## config.mk

```make
export PLATFORM = asap7
export DESIGN_NAME = multicycle_ctrl
export DESIGN_NICKNAME = d
export VERILOG_FILES = /design/src/rtl/ctrl_pkg.sv /design/src/rtl/ctrl_decode.sv /design/src/rtl/multicycle_ctrl.sv
export SDC_FILE = /design/constraint.sdc
export NUM_CORES = 1
export LEC_CHECK = 0
export ABC_AREA = 1
export CORE_MARGIN = 1.2
export CORE_UTILIZATION = 35
export CORNER = WC
export DETAILED_ROUTE_END_ITERATION = 8
export DONT_BUFFER_PORTS = 1
export GPL_ROUTABILITY_DRIVEN = 0
export PLACE_DENSITY = 0.57
export SLEW_MARGIN = 5
export SYNTH_ARGS = -nofsm -noshare
export SYNTH_HDL_FRONTEND = slang
export SYNTH_SLANG_ARGS = --single-unit
```

## constraint.sdc

```tcl
# times in ps, capacitances in fF
create_clock -name clk -period 1070 [get_ports clk]
set_clock_uncertainty 10 [all_clocks]
set_input_delay 160.5 -clock clk [delete_from_list [all_inputs] [get_ports clk]]
set_output_delay 160.5 -clock clk [all_outputs]
set_load 1 [all_outputs]
```

## src/rtl/ctrl_pkg.sv

```systemverilog
// Shared types and encodings for the multi-cycle MIPS-subset control unit:
// FSM states, instruction classes, opcode/func constants and mux-select codes.
package ctrl_pkg;

    typedef enum logic [2:0] {
        S_IDLE, S_IF, S_ID, S_EX, S_MEM, S_WB
    } state_t;

    typedef enum logic [3:0] {
        C_ALU_R, C_ALU_I, C_JR, C_LW, C_SW, C_BEQ, C_BNE, C_J, C_JAL, C_ILL
    } iclass_t;

    localparam logic [5:0] OP_RTYPE = 6'b000000;
    localparam logic [5:0] OP_ADDI  = 6'b001000;
    localparam logic [5:0] OP_ANDI  = 6'b001100;
    localparam logic [5:0] OP_XORI  = 6'b001110;
    localparam logic [5:0] OP_SLTIU = 6'b001011;
    localparam logic [5:0] OP_LW    = 6'b100011;
    localparam logic [5:0] OP_SW    = 6'b101011;
    localparam logic [5:0] OP_BEQ   = 6'b000100;
    localparam logic [5:0] OP_BNE   = 6'b000101;
    localparam logic [5:0] OP_J     = 6'b000010;
    localparam logic [5:0] OP_JAL   = 6'b000011;

    localparam logic [5:0] FN_ADD  = 6'b100000;
    localparam logic [5:0] FN_SUB  = 6'b100010;
    localparam logic [5:0] FN_AND  = 6'b100100;
    localparam logic [5:0] FN_OR   = 6'b100101;
    localparam logic [5:0] FN_XOR  = 6'b100110;
    localparam logic [5:0] FN_NOR  = 6'b100111;
    localparam logic [5:0] FN_SLTU = 6'b101011;
    localparam logic [5:0] FN_SLL  = 6'b000000;
    localparam logic [5:0] FN_JR   = 6'b001000;

    localparam logic [3:0] ALU_AND  = 4'b0000;
    localparam logic [3:0] ALU_OR   = 4'b0001;
    localparam logic [3:0] ALU_XOR  = 4'b0010;
    localparam logic [3:0] ALU_NOR  = 4'b0011;
    localparam logic [3:0] ALU_ADD  = 4'b0100;
    localparam logic [3:0] ALU_SUB  = 4'b0101;
    localparam logic [3:0] ALU_SLTU = 4'b0110;
    localparam logic [3:0] ALU_SLL  = 4'b0111;

    localparam logic [1:0] PC_INC = 2'b00;
    localparam logic [1:0] PC_RS  = 2'b01;
    localparam logic [1:0] PC_BR  = 2'b10;
    localparam logic [1:0] PC_JMP = 2'b11;

    localparam logic [1:0] WR_RD = 2'b00;
    localparam logic [1:0] WR_RT = 2'b01;
    localparam logic [1:0] WR_RA = 2'b10;

    localparam logic [1:0] WD_ALU = 2'b00;
    localparam logic [1:0] WD_MEM = 2'b01;
    localparam logic [1:0] WD_PC4 = 2'b10;

    typedef struct packed {
        iclass_t    cls;
        logic [3:0] alu_op;
        logic       imm_s;
        logic       rt_imm_s;
        logic [1:0] w_r_s;
        logic [1:0] wr_data_s;
        logic       illegal;
    } ctrl_bundle_t;

endpackage

```

## src/rtl/ctrl_decode.sv

```systemverilog
// Combinational instruction decoder: op/func to a per-instruction control
// bundle. The FSM decides in which state each field actually reaches a pin.
module ctrl_decode
    import ctrl_pkg::*;
(
    input  logic [5:0]   i_op,
    input  logic [5:0]   i_func,
    output ctrl_bundle_t o_ctrl
);

    always_comb begin
        o_ctrl         = '0;
        o_ctrl.cls     = C_ILL;
        o_ctrl.illegal = 1'b1;
        case (i_op)
            OP_RTYPE: begin
                o_ctrl.cls     = C_ALU_R;
                o_ctrl.illegal = 1'b0;
                o_ctrl.w_r_s   = WR_RD;
                case (i_func)
                    FN_ADD:  o_ctrl.alu_op = ALU_ADD;
                    FN_SUB:  o_ctrl.alu_op = ALU_SUB;
                    FN_AND:  o_ctrl.alu_op = ALU_AND;
                    FN_OR:   o_ctrl.alu_op = ALU_OR;
                    FN_XOR:  o_ctrl.alu_op = ALU_XOR;
                    FN_NOR:  o_ctrl.alu_op = ALU_NOR;
                    FN_SLTU: o_ctrl.alu_op = ALU_SLTU;
                    FN_SLL:  o_ctrl.alu_op = ALU_SLL;
                    FN_JR:   o_ctrl.cls    = C_JR;
                    default: begin
                        o_ctrl.cls     = C_ILL;
                        o_ctrl.illegal = 1'b1;
                    end
                endcase
            end
            OP_ADDI, OP_ANDI, OP_XORI, OP_SLTIU: begin
                o_ctrl.cls      = C_ALU_I;
                o_ctrl.illegal  = 1'b0;
                o_ctrl.rt_imm_s = 1'b1;
                o_ctrl.w_r_s    = WR_RT;
                case (i_op)
                    OP_ADDI: begin
                        o_ctrl.alu_op = ALU_ADD;
                        o_ctrl.imm_s  = 1'b1;
                    end
                    OP_ANDI: o_ctrl.alu_op = ALU_AND;
                    OP_XORI: o_ctrl.alu_op = ALU_XOR;
                    default: o_ctrl.alu_op = ALU_SLTU;
                endcase
            end
            OP_LW, OP_SW: begin
                o_ctrl.cls       = (i_op == OP_LW) ? C_LW : C_SW;
                o_ctrl.illegal   = 1'b0;
                o_ctrl.alu_op    = ALU_ADD;
                o_ctrl.imm_s     = 1'b1;
                o_ctrl.rt_imm_s  = 1'b1;
                o_ctrl.w_r_s     = WR_RT;
                o_ctrl.wr_data_s = WD_MEM;
            end
            // Branch offsets are signed, so imm_s stays set for the target adder.
            OP_BEQ, OP_BNE: begin
                o_ctrl.cls     = (i_op == OP_BEQ) ? C_BEQ : C_BNE;
                o_ctrl.illegal = 1'b0;
                o_ctrl.alu_op  = ALU_SUB;
                o_ctrl.imm_s   = 1'b1;
            end
            OP_J: begin
                o_ctrl.cls     = C_J;
                o_ctrl.illegal = 1'b0;
            end
            OP_JAL: begin
                o_ctrl.cls       = C_JAL;
                o_ctrl.illegal   = 1'b0;
                o_ctrl.w_r_s     = WR_RA;
                o_ctrl.wr_data_s = WD_PC4;
            end
            default: ;
        endcase
    end

endmodule

```

## src/rtl/multicycle_ctrl.sv

```systemverilog
// Multi-cycle IF/ID/EX/MEM/WB control FSM for the MIPS-subset datapath.
// Optional build macro MEM_TIMEOUT_EN adds a MEM wait counter and mem_fault.
module multicycle_ctrl
    import ctrl_pkg::*;
#(
    parameter int ALU_OP_W = 4,
    parameter int WAIT_MAX = 15
) (
    input  logic                clk,
    input  logic                rst_n,
    input  logic [5:0]          op,
    input  logic [5:0]          func,
    input  logic                zf,
    input  logic                mem_ready,
    output logic                ir_write,
    output logic                pc_write,
    output logic [1:0]          pc_s,
    output logic [1:0]          w_r_s,
    output logic                imm_s,
    output logic                rt_imm_s,
    output logic [1:0]          wr_data_s,
    output logic [ALU_OP_W-1:0] alu_op,
    output logic                write_reg,
    output logic                mem_read,
    output logic                mem_write,
    output logic                illegal,
    output logic                mem_fault
);

    if (ALU_OP_W < 4 || WAIT_MAX < 1 || WAIT_MAX > 255) begin : g_bad_param
        $error("multicycle_ctrl: ALU_OP_W must be >= 4 and WAIT_MAX in 1..255");
    end

    state_t       r_state;
    logic [5:0]   r_op;
    logic [5:0]   r_func;
    logic [5:0]   w_dec_op;
    logic [5:0]   w_dec_func;
    logic         w_timeout;
    ctrl_bundle_t w_ctrl;

    // ID decodes the live IR fields; later states only see the latched copy.
    assign w_dec_op   = (r_state == S_ID) ? op   : r_op;
    assign w_dec_func = (r_state == S_ID) ? func : r_func;

    ctrl_decode u_decode (
        .i_op   (w_dec_op),
        .i_func (w_dec_func),
        .o_ctrl (w_ctrl)
    );

`ifdef MEM_TIMEOUT_EN
    logic [7:0] r_wait;
    assign w_timeout = (r_state == S_MEM) && !mem_ready && (r_wait == 8'(WAIT_MAX));
`else
    assign w_timeout = 1'b0;
`endif

    always_ff @(posedge clk) begin
        if (!rst_n) begin
            r_state <= S_IDLE;
            r_op    <= '0;
            r_func  <= '0;
`ifdef MEM_TIMEOUT_EN
            r_wait  <= '0;
`endif
        end else begin
`ifdef MEM_TIMEOUT_EN
            if (r_state == S_MEM && !mem_ready && !w_timeout)
                r_wait <= r_wait + 8'd1;
            else
                r_wait <= '0;
`endif
            case (r_state)
                S_IDLE: r_state <= S_IF;
                S_IF:   r_state <= S_ID;
                S_ID: begin
                    r_op   <= op;
                    r_func <= func;
                    case (w_ctrl.cls)
                        C_J, C_ILL: r_state <= S_IF;
                        C_JAL:      r_state <= S_WB;
                        default:    r_state <= S_EX;
                    endcase
                end
                S_EX: begin
                    case (w_ctrl.cls)
                        C_BEQ, C_BNE, C_JR: r_state <= S_IF;
                        C_LW, C_SW:         r_state <= S_MEM;
                        default:            r_state <= S_WB;
                    endcase
                end
                // Ready has priority over a coincident timeout.
                S_MEM: begin
                    if (mem_ready)
                        r_state <= (w_ctrl.cls == C_LW) ? S_WB : S_IF;
                    else if (w_timeout)
                        r_state <= S_IF;
                end
                S_WB:    r_state <= S_IF;
                default: r_state <= S_IDLE;
            endcase
        end
    end

    always_comb begin
        ir_write  = 1'b0;
        pc_write  = 1'b0;
        pc_s      = PC_INC;
        w_r_s     = WR_RD;
        imm_s     = 1'b0;
        rt_imm_s  = 1'b0;
        wr_data_s = WD_ALU;
        alu_op    = '0;
        write_reg = 1'b0;
        mem_read  = 1'b0;
        mem_write = 1'b0;
        illegal   = 1'b0;
        mem_fault = 1'b0;
        case (r_state)
            S_IF: begin
                ir_write = 1'b1;
                pc_write = 1'b1;
            end
            S_ID: begin
                illegal = w_ctrl.illegal;
                if (w_ctrl.cls == C_J) begin
                    pc_write = 1'b1;
                    pc_s     = PC_JMP;
                end
            end
            S_EX: begin
                alu_op[3:0] = w_ctrl.alu_op;
                imm_s       = w_ctrl.imm_s;
                rt_imm_s    = w_ctrl.rt_imm_s;
                case (w_ctrl.cls)
                    C_BEQ: begin
                        pc_write = zf;
                        pc_s     = PC_BR;
                    end
                    C_BNE: begin
                        pc_write = !zf;
                        pc_s     = PC_BR;
                    end
                    C_JR: begin
                        pc_write = 1'b1;
                        pc_s     = PC_RS;
                    end
                    default: ;
                endcase
            end
            S_MEM: begin
                alu_op[3:0] = w_ctrl.alu_op;
                imm_s       = w_ctrl.imm_s;
                rt_imm_s    = w_ctrl.rt_imm_s;
                mem_read    = (w_ctrl.cls == C_LW);
                mem_write   = (w_ctrl.cls == C_SW);
                mem_fault   = w_timeout;
            end
            S_WB: begin
                alu_op[3:0] = w_ctrl.alu_op;
                imm_s       = w_ctrl.imm_s;
                rt_imm_s    = w_ctrl.rt_imm_s;
                write_reg   = 1'b1;
                w_r_s       = w_ctrl.w_r_s;
                wr_data_s   = w_ctrl.wr_data_s;
                if (w_ctrl.cls == C_JAL) begin
                    pc_write = 1'b1;
                    pc_s     = PC_JMP;
                end
            end
            default: ;
        endcase
    end

endmodule

```

==> results of run 1 <==
## cell usage in the layout (no fill, tap or decap), types with 2 or more instances in the layout
| cell | synthesis | routed |
|---|---|---|
| AND2x2 | 11 | 11 |
| AND3x1 | 7 | 7 |
| AND4x1 | 2 | 2 |
| AO21x1 | 3 | 3 |
| AOI21x1 | 7 | 7 |
| BUFx2 | 4 | 4 |
| DFFHQNx1 | 15 | 15 |
| INVx1 | 36 | 36 |
| NAND2x1 | 18 | 18 |
| NAND2x2 | 3 | 3 |
| NAND3x1 | 3 | 3 |
| NOR2x1 | 27 | 27 |
| NOR2x2 | 2 | 2 |
| NOR3x1 | 5 | 5 |
| OA21x2 | 5 | 5 |
| OAI21x1 | 32 | 32 |
| OR3x1 | 2 | 2 |
| TIELOx1 | 1 | 2 |
## critical path: stages (launching register included)
cell	delay, ps
DFFHQNx1	122
NAND3x2	107
OAI21x1	62
NAND2x2	53
NOR2x1	41
NAND2x1	46
INVx1	32
NAND2x1	33
OAI21x1	27
OR2x6	45
## flip-flops by register name (all words and copies together) (netlist names)
| name | flops |
|---|---|
| r_func | 6 |
| r_op | 6 |
| r_state | 3 |
## logic make-up (layout without fill, tap and decap cells)
group           count (synthesis)  in the layout  synth area share (%)
compound gates                 49             49                  26.3
simple gates                   84             84                  40.2
other cells                     1              2                 0.204
buf+inv                        45             42                  12.1
xor+xnor                        1              1                 0.749
flops                          15             15                  20.4
## final cells by class
type	count	area (sq um)
Inverter	37	1.69
Multi-Input combinational cell	134	14.4
Clock buffer	4	0.423
Timing Repair Buffer	1	0.0729
Tap cell	56	1.63
Fill cell	320	36.1
Sequential cell	15	4.37
Tie cell	2	0.0875
## layer usage
metal / global-route usage [%] / vias to the layer above / share of wire, %
M3: 9.34 / 50 / 44
M2: 10.9 / 734 / 41
M1: - / 604 / -
M5: 1.03 / 0 / 3.8
M7: 0 / - / 0
M6: 0 / 0 / 0
M4: 2.67 / 14 / 10
## worst paths after layout
check | to
worst max register to register | r_state[2]
worst max-delay path | pc_write
worst min register to register | r_func[2]
worst min-delay path | r_state[0]
## power by group
part / internal [mW] / switching [mW]
clock: 0.00531 / 0.00433
sequential: 0.0153 / 0.00112
combinational: 0.0109 / 0.0211
## stage by stage
step / util, % / std cells
finish: 38.6 / 249
global route: 38.6 / 249
CTS: 38.6 / 249
detailed placement: 37.9 / 245
global placement: 37.9 / 245
floorplan: - / 196
==> run summary, run 1 <==
Die Y: 10.2 um
vias in the first global route: 1,364
Ant. Diodes: 0
Hold Crit Depth: 1
post-route cell area: 22.7 sq um
Vias: 1,402
Synth area leader: DFFHQNx1
Worst R2R Path Depth: 9
Die Wd: 10.2 um
Resize count post-CTS: 0
period utilisation layout: 75.1%
CTS Sinks: 15
largest net degree at the start of global routing: 20
first-pass GRT wire length: 648 um
row count: 28
WL M4: 41 um
drt drc: 0
Hold Path Origin: rst_n
RSZ-0062 raised after global routing: no
Top-Level Pins: 35
Synth cell types: 30
Final Worst Setup Slack: 266 ps
fin nets: 210
data required time of the worst path: 900 ps
Yosys top cell area share: 20.4%
M3 routed WL: 175 um
endpoints failing setup: 0
minimum clock period: 804 ps
buffer count from post-CTS setup fixing: 0
Worst setup EP type: output port
Max Fclk: 1240 MHz
Crit Path Max Fanout: 19
hold_buf cts: 0
Layout area overhead: 5.92%
number of nets with antenna violations after routing: 0
worst setup path start: r_state[0]
clk slew on worst S/H paths: 42 ps
worst skew pair latency: 65 ps
Sum Neg Setup Slack: 0 ps
count leader, synth: INVx1
total CTS buffers: 3
DRT Pass-1 Iters: 3
IO buf count: 0
Mapped Area: 21.4 sq um
worst min path class: primary input to flip-flop
WP data arrival: 633 ps
Starting Density: 36.4%
Pwr Density: 2580 mW/mm^2
DP HPWL: 343 um
Core ar.: 58.8 sq um
Remaining Overflow, GRT: 0
WL M2: 165 um
reg2reg start: r_state[0]
share of cells above drive strength 1: 16.6%
total global-route track usage: 4.92%
DR iter-0 viols: 20
Leak: 266 nW
Root Driver: BUFx2
Yosys Warn Count: 1
Routed Wire Length: 398 um
Slew headroom: 47.0%
Seq cells post-synth: 15
synthesized area per cell: 0.110 sq um
vias per cell: 5.63
max-cap violation count: 0
largest cells by area after synthesis: DFFHQNx1 (20%), OAI21x1 (17%), NOR2x1 (11%), INVx1 (7.4%), NAND2x1 (7.4%)
sequential fraction of the synthesis area: 20.4%
Async S/R FF share, synth: 0%
Post-synth top cells: INVx1 (36), OAI21x1 (32), NOR2x1 (27)
Pwr Total: 0.0584 mW
DP Area: 22.3 sq um
final slew viol count: 0
peak supply drop: 650 uV
hold_ws: 80.3 ps
startpoint type of the worst setup path: flip-flop
die area: 104 sq um
Main synth FF type: DFFHQNx1
H-tree depth: 1
Worst-Margin Slew: 170 ps
CTS tree: built
outcome: finished clean
clock buffer depth: 2
pre-CTS setup slack: 339 ps
post-synthesis cell count: 195
Reg2Reg Setup Slack: 474 ps
Fin. Hold Viols: 0
critical path class: flip-flop to output port
WL per Instance: 1.60 um
Power figures use the tool's default switching activity.
==> run 2: changes to the inputs <==
Settings changed: ABC_AREA 1 to 0, PLACE_DENSITY 0.57 to 0.59.
Clock period 1070 ps to 735 ps, I/O delays scaled along.
==> run 2 against run 1 <==
Against the previous run: worst setup slack worse by 220 ps; wire length is 50% higher; combinational power is 7.4% higher.
==> run summary, run 2 <==
count leader, synth: AND2x2
hold_buf cts: 0
period utilisation layout: 93.6%
Async S/R FF share, synth: 0%
WL per Instance: 2.21 um
reg2reg start: r_state[1]
vias in the first global route: 1,761
H-tree depth: 1
Worst R2R Path Depth: 6
final slew viol count: 0
WP data arrival: 568 ps
Synth area leader: DFFHQNx1
# fillers: 357
number of nets with antenna violations after routing: 0
DRT Pass-1 Iters: 4
Compound-Gate Fraction of Synth Area: 32.2%
largest net degree at the start of global routing: 24
data required time of the worst path: 615 ps
post-synthesis cell count: 219
worst min path class: primary input to flip-flop
synthesized area per cell: 0.117 sq um
Crit Path Max Fanout: 21
Top-Level Pins: 35
largest cells by area after synthesis: DFFHQNx1 (17%), AND4x1 (7.6%), AO31x2 (7.3%), AND2x2 (6.9%), AND3x1 (5.1%)
Root Driver: BUFx2
largest family of logic cells by synthesized area: simple AND/OR/NAND/NOR gates
Mapped Area: 25.5 sq um
Die Y: 10.9 um
adder-cell share of the synthesized area: 0%
post-synthesis simple-gate area fraction: 37.8%
Seq cells post-synth: 15
Ant. Diodes: 0
Hold Path Origin: rst_n
vias per cell: 7.44
drt drc: 0
WL M2: 267 um
commonest non-fill, non-tap cell in the layout: AND2x2
endpoints failing setup: 0
Fin. Hold Viols: 0
share of cells above drive strength 1: 36.4%
Pwr Density: 2730 mW/mm^2
clk slew on worst S/H paths: 51 ps
Main synth FF type: DFFHQNx1
M3 routed WL: 253 um
max-cap violation count: 0
xor/xnor share of the synthesized area: 2.51%
fin nets: 226
Post-synth top cells: AND2x2 (20), AND4x1 (19), INVx1 (17)
WL M4: 56 um
Core ar.: 71.0 sq um
Reg2Reg Setup Slack: 224 ps
Remaining Overflow, GRT: 0
CTS Sinks: 15
buffer count from post-CTS setup fixing: 0
minimum clock period: 688 ps
Sum Neg Setup Slack: 0 ps
Worst Hold End: r_func[2]
Die Wd: 10.9 um
row count: 31
outcome: finished clean
Leak: 318 nW
Largest regs: r_func (6), r_op (6), r_state (3)
DP HPWL: 469 um
first-pass GRT wire length: 932 um
Slew headroom: 42.1%
clock buffer depth: 2
peak supply drop: 583 uV
RSZ-0062 raised after global routing: no
commonest cells after routing, fill and taps aside: AND2x2 (20), AND4x1 (19), INVx1 (17)
CTS tree: built
Worst R2R End: r_state[2]
Hold Crit Depth: 1
hold_ws: 24.6 ps
worst skew pair latency: 68 ps
Resize count post-CTS: 0
total CTS buffers: 3
total global-route track usage: 5.97%
Starting Density: 36.0%
sequential fraction of the synthesis area: 17.1%
Routed Wire Length: 598 um
die area: 120 sq um
IO buf count: 0
critical path class: flip-flop to output port
Layout area overhead: 3.54%
Worst setup EP type: output port
Vias: 2,015
Worst-Margin Slew: 185 ps
Yosys Warn Count: 1
Synth cell types: 38
Yosys top cell area share: 17.1%
DR iter-0 viols: 29
Max Fclk: 1450 MHz
startpoint type of the worst setup path: flip-flop
-- run 2: stage by stage --
step / cell area (sq um) / utilization (%) / power (mW) / setup WS [ps] / cells
2_1_floorplan: 25.6 / - / 0.0563 / 199 / 220
3_3_place_gp: 26.0 / 36.6 / 0.0581 / 146 / 267
3_5_place_dp: 26.0 / 36.6 / 0.0580 / 139 / 267
4_1_cts: 26.4 / 37.2 / 0.0721 / 51.4 / 271
5_1_grt: 26.4 / 37.2 / 0.0750 / 22.4 / 271
6_report: 26.4 / 37.2 / 0.0722 / 47.1 / 271
-- run 2: where the power goes --
part | switching (mW) | internal [mW] | leakage, nW
clock network | 0.00714 | 0.00774 | 7.07
registers | 0.00149 | 0.0211 | 39.5
logic | 0.0183 | 0.0162 | 272
-- run 2: cells by family after synthesis --
| group | Yosys count |
|---|---|
| DFF | 15 |
| xor gates and xnor gates | 4 |
| buffers and inverters | 39 |
| and+or+nand+nor | 102 |
| other | 1 |
| AOI/OAI and AO/OA | 58 |
-- run 2: worst max path at each step --
stage                    start       end  cells past startpoint
finish              r_state[1]  pc_write                      6
global route        r_state[1]  pc_write                      6
CTS                 r_state[1]  pc_write                      6
detailed placement  r_state[1]  pc_write                      6
global placement    r_state[1]  pc_write                      6
floorplan           r_state[0]     imm_s                      8
-- run 2: routing by layer --
metal | up-vias | global-route usage [%] | share of wire (%)
M1 | 786 | - | -
M5 | 0 | 1.78 | 3.3
M3 | 139 | 10.1 | 42
M2 | 1068 | 15.6 | 45
M7 | - | 0 | 0
M4 | 22 | 1.69 | 9.4
M6 | 0 | 0 | 0
-- run 2: worst max-delay path, stage by stage (launching register included) --
cell and delay [ps]:
DFFHQNx1 125, INVx2 88, AND3x1 90, OA21x2 59, AND4x1 64, AND3x1 44
OR3x2 27
-- run 2: layout make-up --
| type | count | area [sq um] | share of cell area [%] |
|---|---|---|---|
| Clock buffer | 4 | 0.423 | 1.60 |
| Inverter | 20 | 0.933 | 3.53 |
| Multi-Input combinational cell | 164 | 18.5 | 70.0 |
| Sequential cell | 15 | 4.37 | 16.6 |
| Tap cell | 62 | 1.81 | 6.84 |
| Tie cell | 2 | 0.0875 | 0.331 |
| Timing Repair Buffer | 4 | 0.292 | 1.10 |
==> run 3: changes to the inputs <==
Settings changed: CELL_PAD_IN_SITES_DETAIL_PLACEMENT from default to 0, CELL_PAD_IN_SITES_GLOBAL_PLACEMENT from default to 1, PLACE_DENSITY 0.59 to 0.69, SYNTH_HIERARCHICAL from default to 1, SYNTH_MINIMUM_KEEP_SIZE from default to 0.
Clock period 735 ps to 850 ps, I/O delays scaled along.
==> run 3 against run 2 <==
Against the previous run: the flow now finishes with violations (negative setup slack); global-route usage shrank 0.54 points; synthesized cell count grew 4.6%; final area grew 5.7%; flip-flop and latch count is the same; utilization grew 1.9 points; cell count grew 10%; hold slack gained 39 ps; first-iteration DRC count grew 24%; critical path depth grew 6; non-clock buffer count grew 33; via count grew 1.2%.
==> run summary, run 3 <==
vias in the first global route: 1,780
worst min path class: primary input to flip-flop
reg2reg start: r_state[2]
Worst setup EP type: output port
largest net degree at the start of global routing: 19
commonest cells after routing, fill and taps aside: BUFx2 (28), OA211x2 (22), AND2x2 (18)
hold_buf cts: 0
Fin. Hold Viols: 0
first-pass GRT wire length: 868 um
Worst Hold End: r_state[2]
post-synthesis cell count: 229
RSZ-0062 raised after global routing: yes
Routed Wire Length: 535 um
synthesized area per cell: 0.113 sq um
outcome: finished with violations
vias per cell: 6.85
worst setup path start: r_state[2]
Layout area overhead: 7.94%
pre-CTS setup slack: 21.5 ps
sequential fraction of the synthesis area: 16.9%
Synth area leader: DFFHQNx1
DR iter-0 viols: 36
Reg2Reg Setup Slack: 139 ps
fin nets: 253
Core ar.: 71.4 sq um
total global-route track usage: 5.43%
CTS Sinks: 15
largest cells by area after synthesis: DFFHQNx1 (17%), OA211x2 (9.9%), BUFx6f (6.8%), OA21x2 (6.7%), AND2x2 (6.1%)
endpoints failing setup: 3
period utilisation layout: 101%
Non-Filler Instances: 298
Worst R2R End: r_state[2]
Yosys top cell area share: 16.9%
Remaining Overflow, GRT: 0
die area: 121 sq um
count leader, synth: OA211x2
# fillers: 350
share of cells above drive strength 1: 53.4%
minimum clock period: 856 ps
final core area utilization: 39.1%
startpoint type of the worst setup path: flip-flop
WL M4: 57 um
Hold Path Origin: rst_n
Yosys Warn Count: 33
Starting Density: 36.2%
Die Y: 11.0 um
WP data arrival: 719 ps
Synthesized Nets: 245
DP HPWL: 405 um
Worst R2R Path Depth: 15
M3 routed WL: 237 um
Die Wd: 11.0 um
Root Driver: BUFx2
WL per Instance: 1.80 um
IO buf count: 0
final slew viol count: 0
worst skew pair latency: 63 ps
Post-synth top cells: OA211x2 (22), AND2x2 (18), AND3x1 (18)
data required time of the worst path: 713 ps
CTS tree: built
Worst-Margin Slew: 90.6 ps
Async S/R FF share, synth: 0%
row count: 31
clock buffer depth: 2
dpl cells: 272
total CTS buffers: 3
Top-Level Pins: 35
WL M2: 210 um
Crit Path Max Fanout: 6
Largest regs: r_func (6), r_op (6), r_state (3)
Ant. Diodes: 0
number of nets with antenna violations after routing: 0
Max Fclk: 1170 MHz
failing checks: negative setup slack
Mapped Area: 25.9 sq um
Hold Crit Depth: 1
DRT Pass-1 Iters: 4
Synth cell types: 37
H-tree depth: 1
Vias: 2,040
Final Worst Setup Slack: -6.34 ps
commonest non-fill, non-tap cell in the layout: BUFx2
drt drc: 0
max-cap violation count: 0
Seq cells post-synth: 15
Main synth FF type: DFFHQNx1
Slew headroom: 71.7%
clk slew on worst S/H paths: 39 ps
critical path class: flip-flop to output port
run 3: cell count changes after synthesis, moves of 4 or more:
cell / delta
OA211x2: +17
AND4x1: -11
BUFx6f: +9
OA21x2: +9
AO31x2: -8
AO21x1: -5
NAND2x2: +5
BUFx2: +4
NAND2x1: +4
OA31x2: -4
run 3: area by class of cell:
class | count | area (sq um) | share of cell area (%)
clock buffers | 4 | 0.292 | 1.04
inverters | 20 | 1.04 | 3.71
multi-input cells | 158 | 16.9 | 60.6
flip-flops and latches | 15 | 4.37 | 15.7
well taps | 62 | 1.81 | 6.47
tie cells | 2 | 0.0875 | 0.313
repair buffers | 37 | 3.41 | 12.2
run 3: critical path, stage by stage, from the launching register on:
cell and delay (ps):
DFFHQNx1 95, INVx3 16, OR3x2 78, BUFx6f 41
OA21x2 52, NOR2x1 28, AND5x2 67, AND3x2 53
AO211x2 53, BUFx3 37, NOR2x1 23, AO32x1 58
OR3x1 52
run 3: kinds of logic (layout without fill, tap and decap cells):
group | count (synthesis) | after routing | share of synthesized area, %
AOI/OAI and AO/OA | 65 | 65 | 29.1
xor gates and xnor gates | 4 | 4 | 2.59
adders and majority gates | 1 | 1 | 0.507
buffers and inverters | 54 | 61 | 18.4
DFF | 15 | 15 | 16.9
other | 2 | 2 | 0.338
and+or+nand+nor | 88 | 88 | 32.2
run 3: timing repair:
item / in CTS / in global routing
setup buffers: 19 / 1
pin swaps: 10 / 1
gates resized for setup: 22 / 3
gates cloned: 2 / 0
setup endpoints to repair: 3 / 3
run 3: routing by layer:
| metal | global-route usage (%) | vias to the layer above | part of all wire, % |
|---|---|---|---|
| M1 | - | 804 | - |
| M2 | 12.9 | 1063 | 39 |
| M3 | 9.64 | 147 | 44 |
| M4 | 1.81 | 26 | 11 |
| M5 | 2.21 | 0 | 5.4 |
| M6 | 0 | 0 | 0 |
| M7 | 0 | - | 0 |
run 3: worst max-delay path by stage:
stage	end	depth (start not counted)
after floorplan	pc_write	16
after global placement	pc_write	12
after detailed placement	pc_write	12
after CTS	pc_write	13
after global routing	pc_write	13
final	pc_write	12
run 3: per-stage QoR:
stage,instance area [sq um],hold WS [ps],TNS (ps)
finish,27.9,63.3,-9.95
global route,27.9,57.9,-72.4
CTS,27.8,61.1,-5.03
detailed placement,25.1,111,0
global placement,25.1,110,0
floorplan,26.0,130,0
Power of run 3 is not shown: default switching activity piles up to over one toggle a cycle in this logic, so the estimate is an artifact.
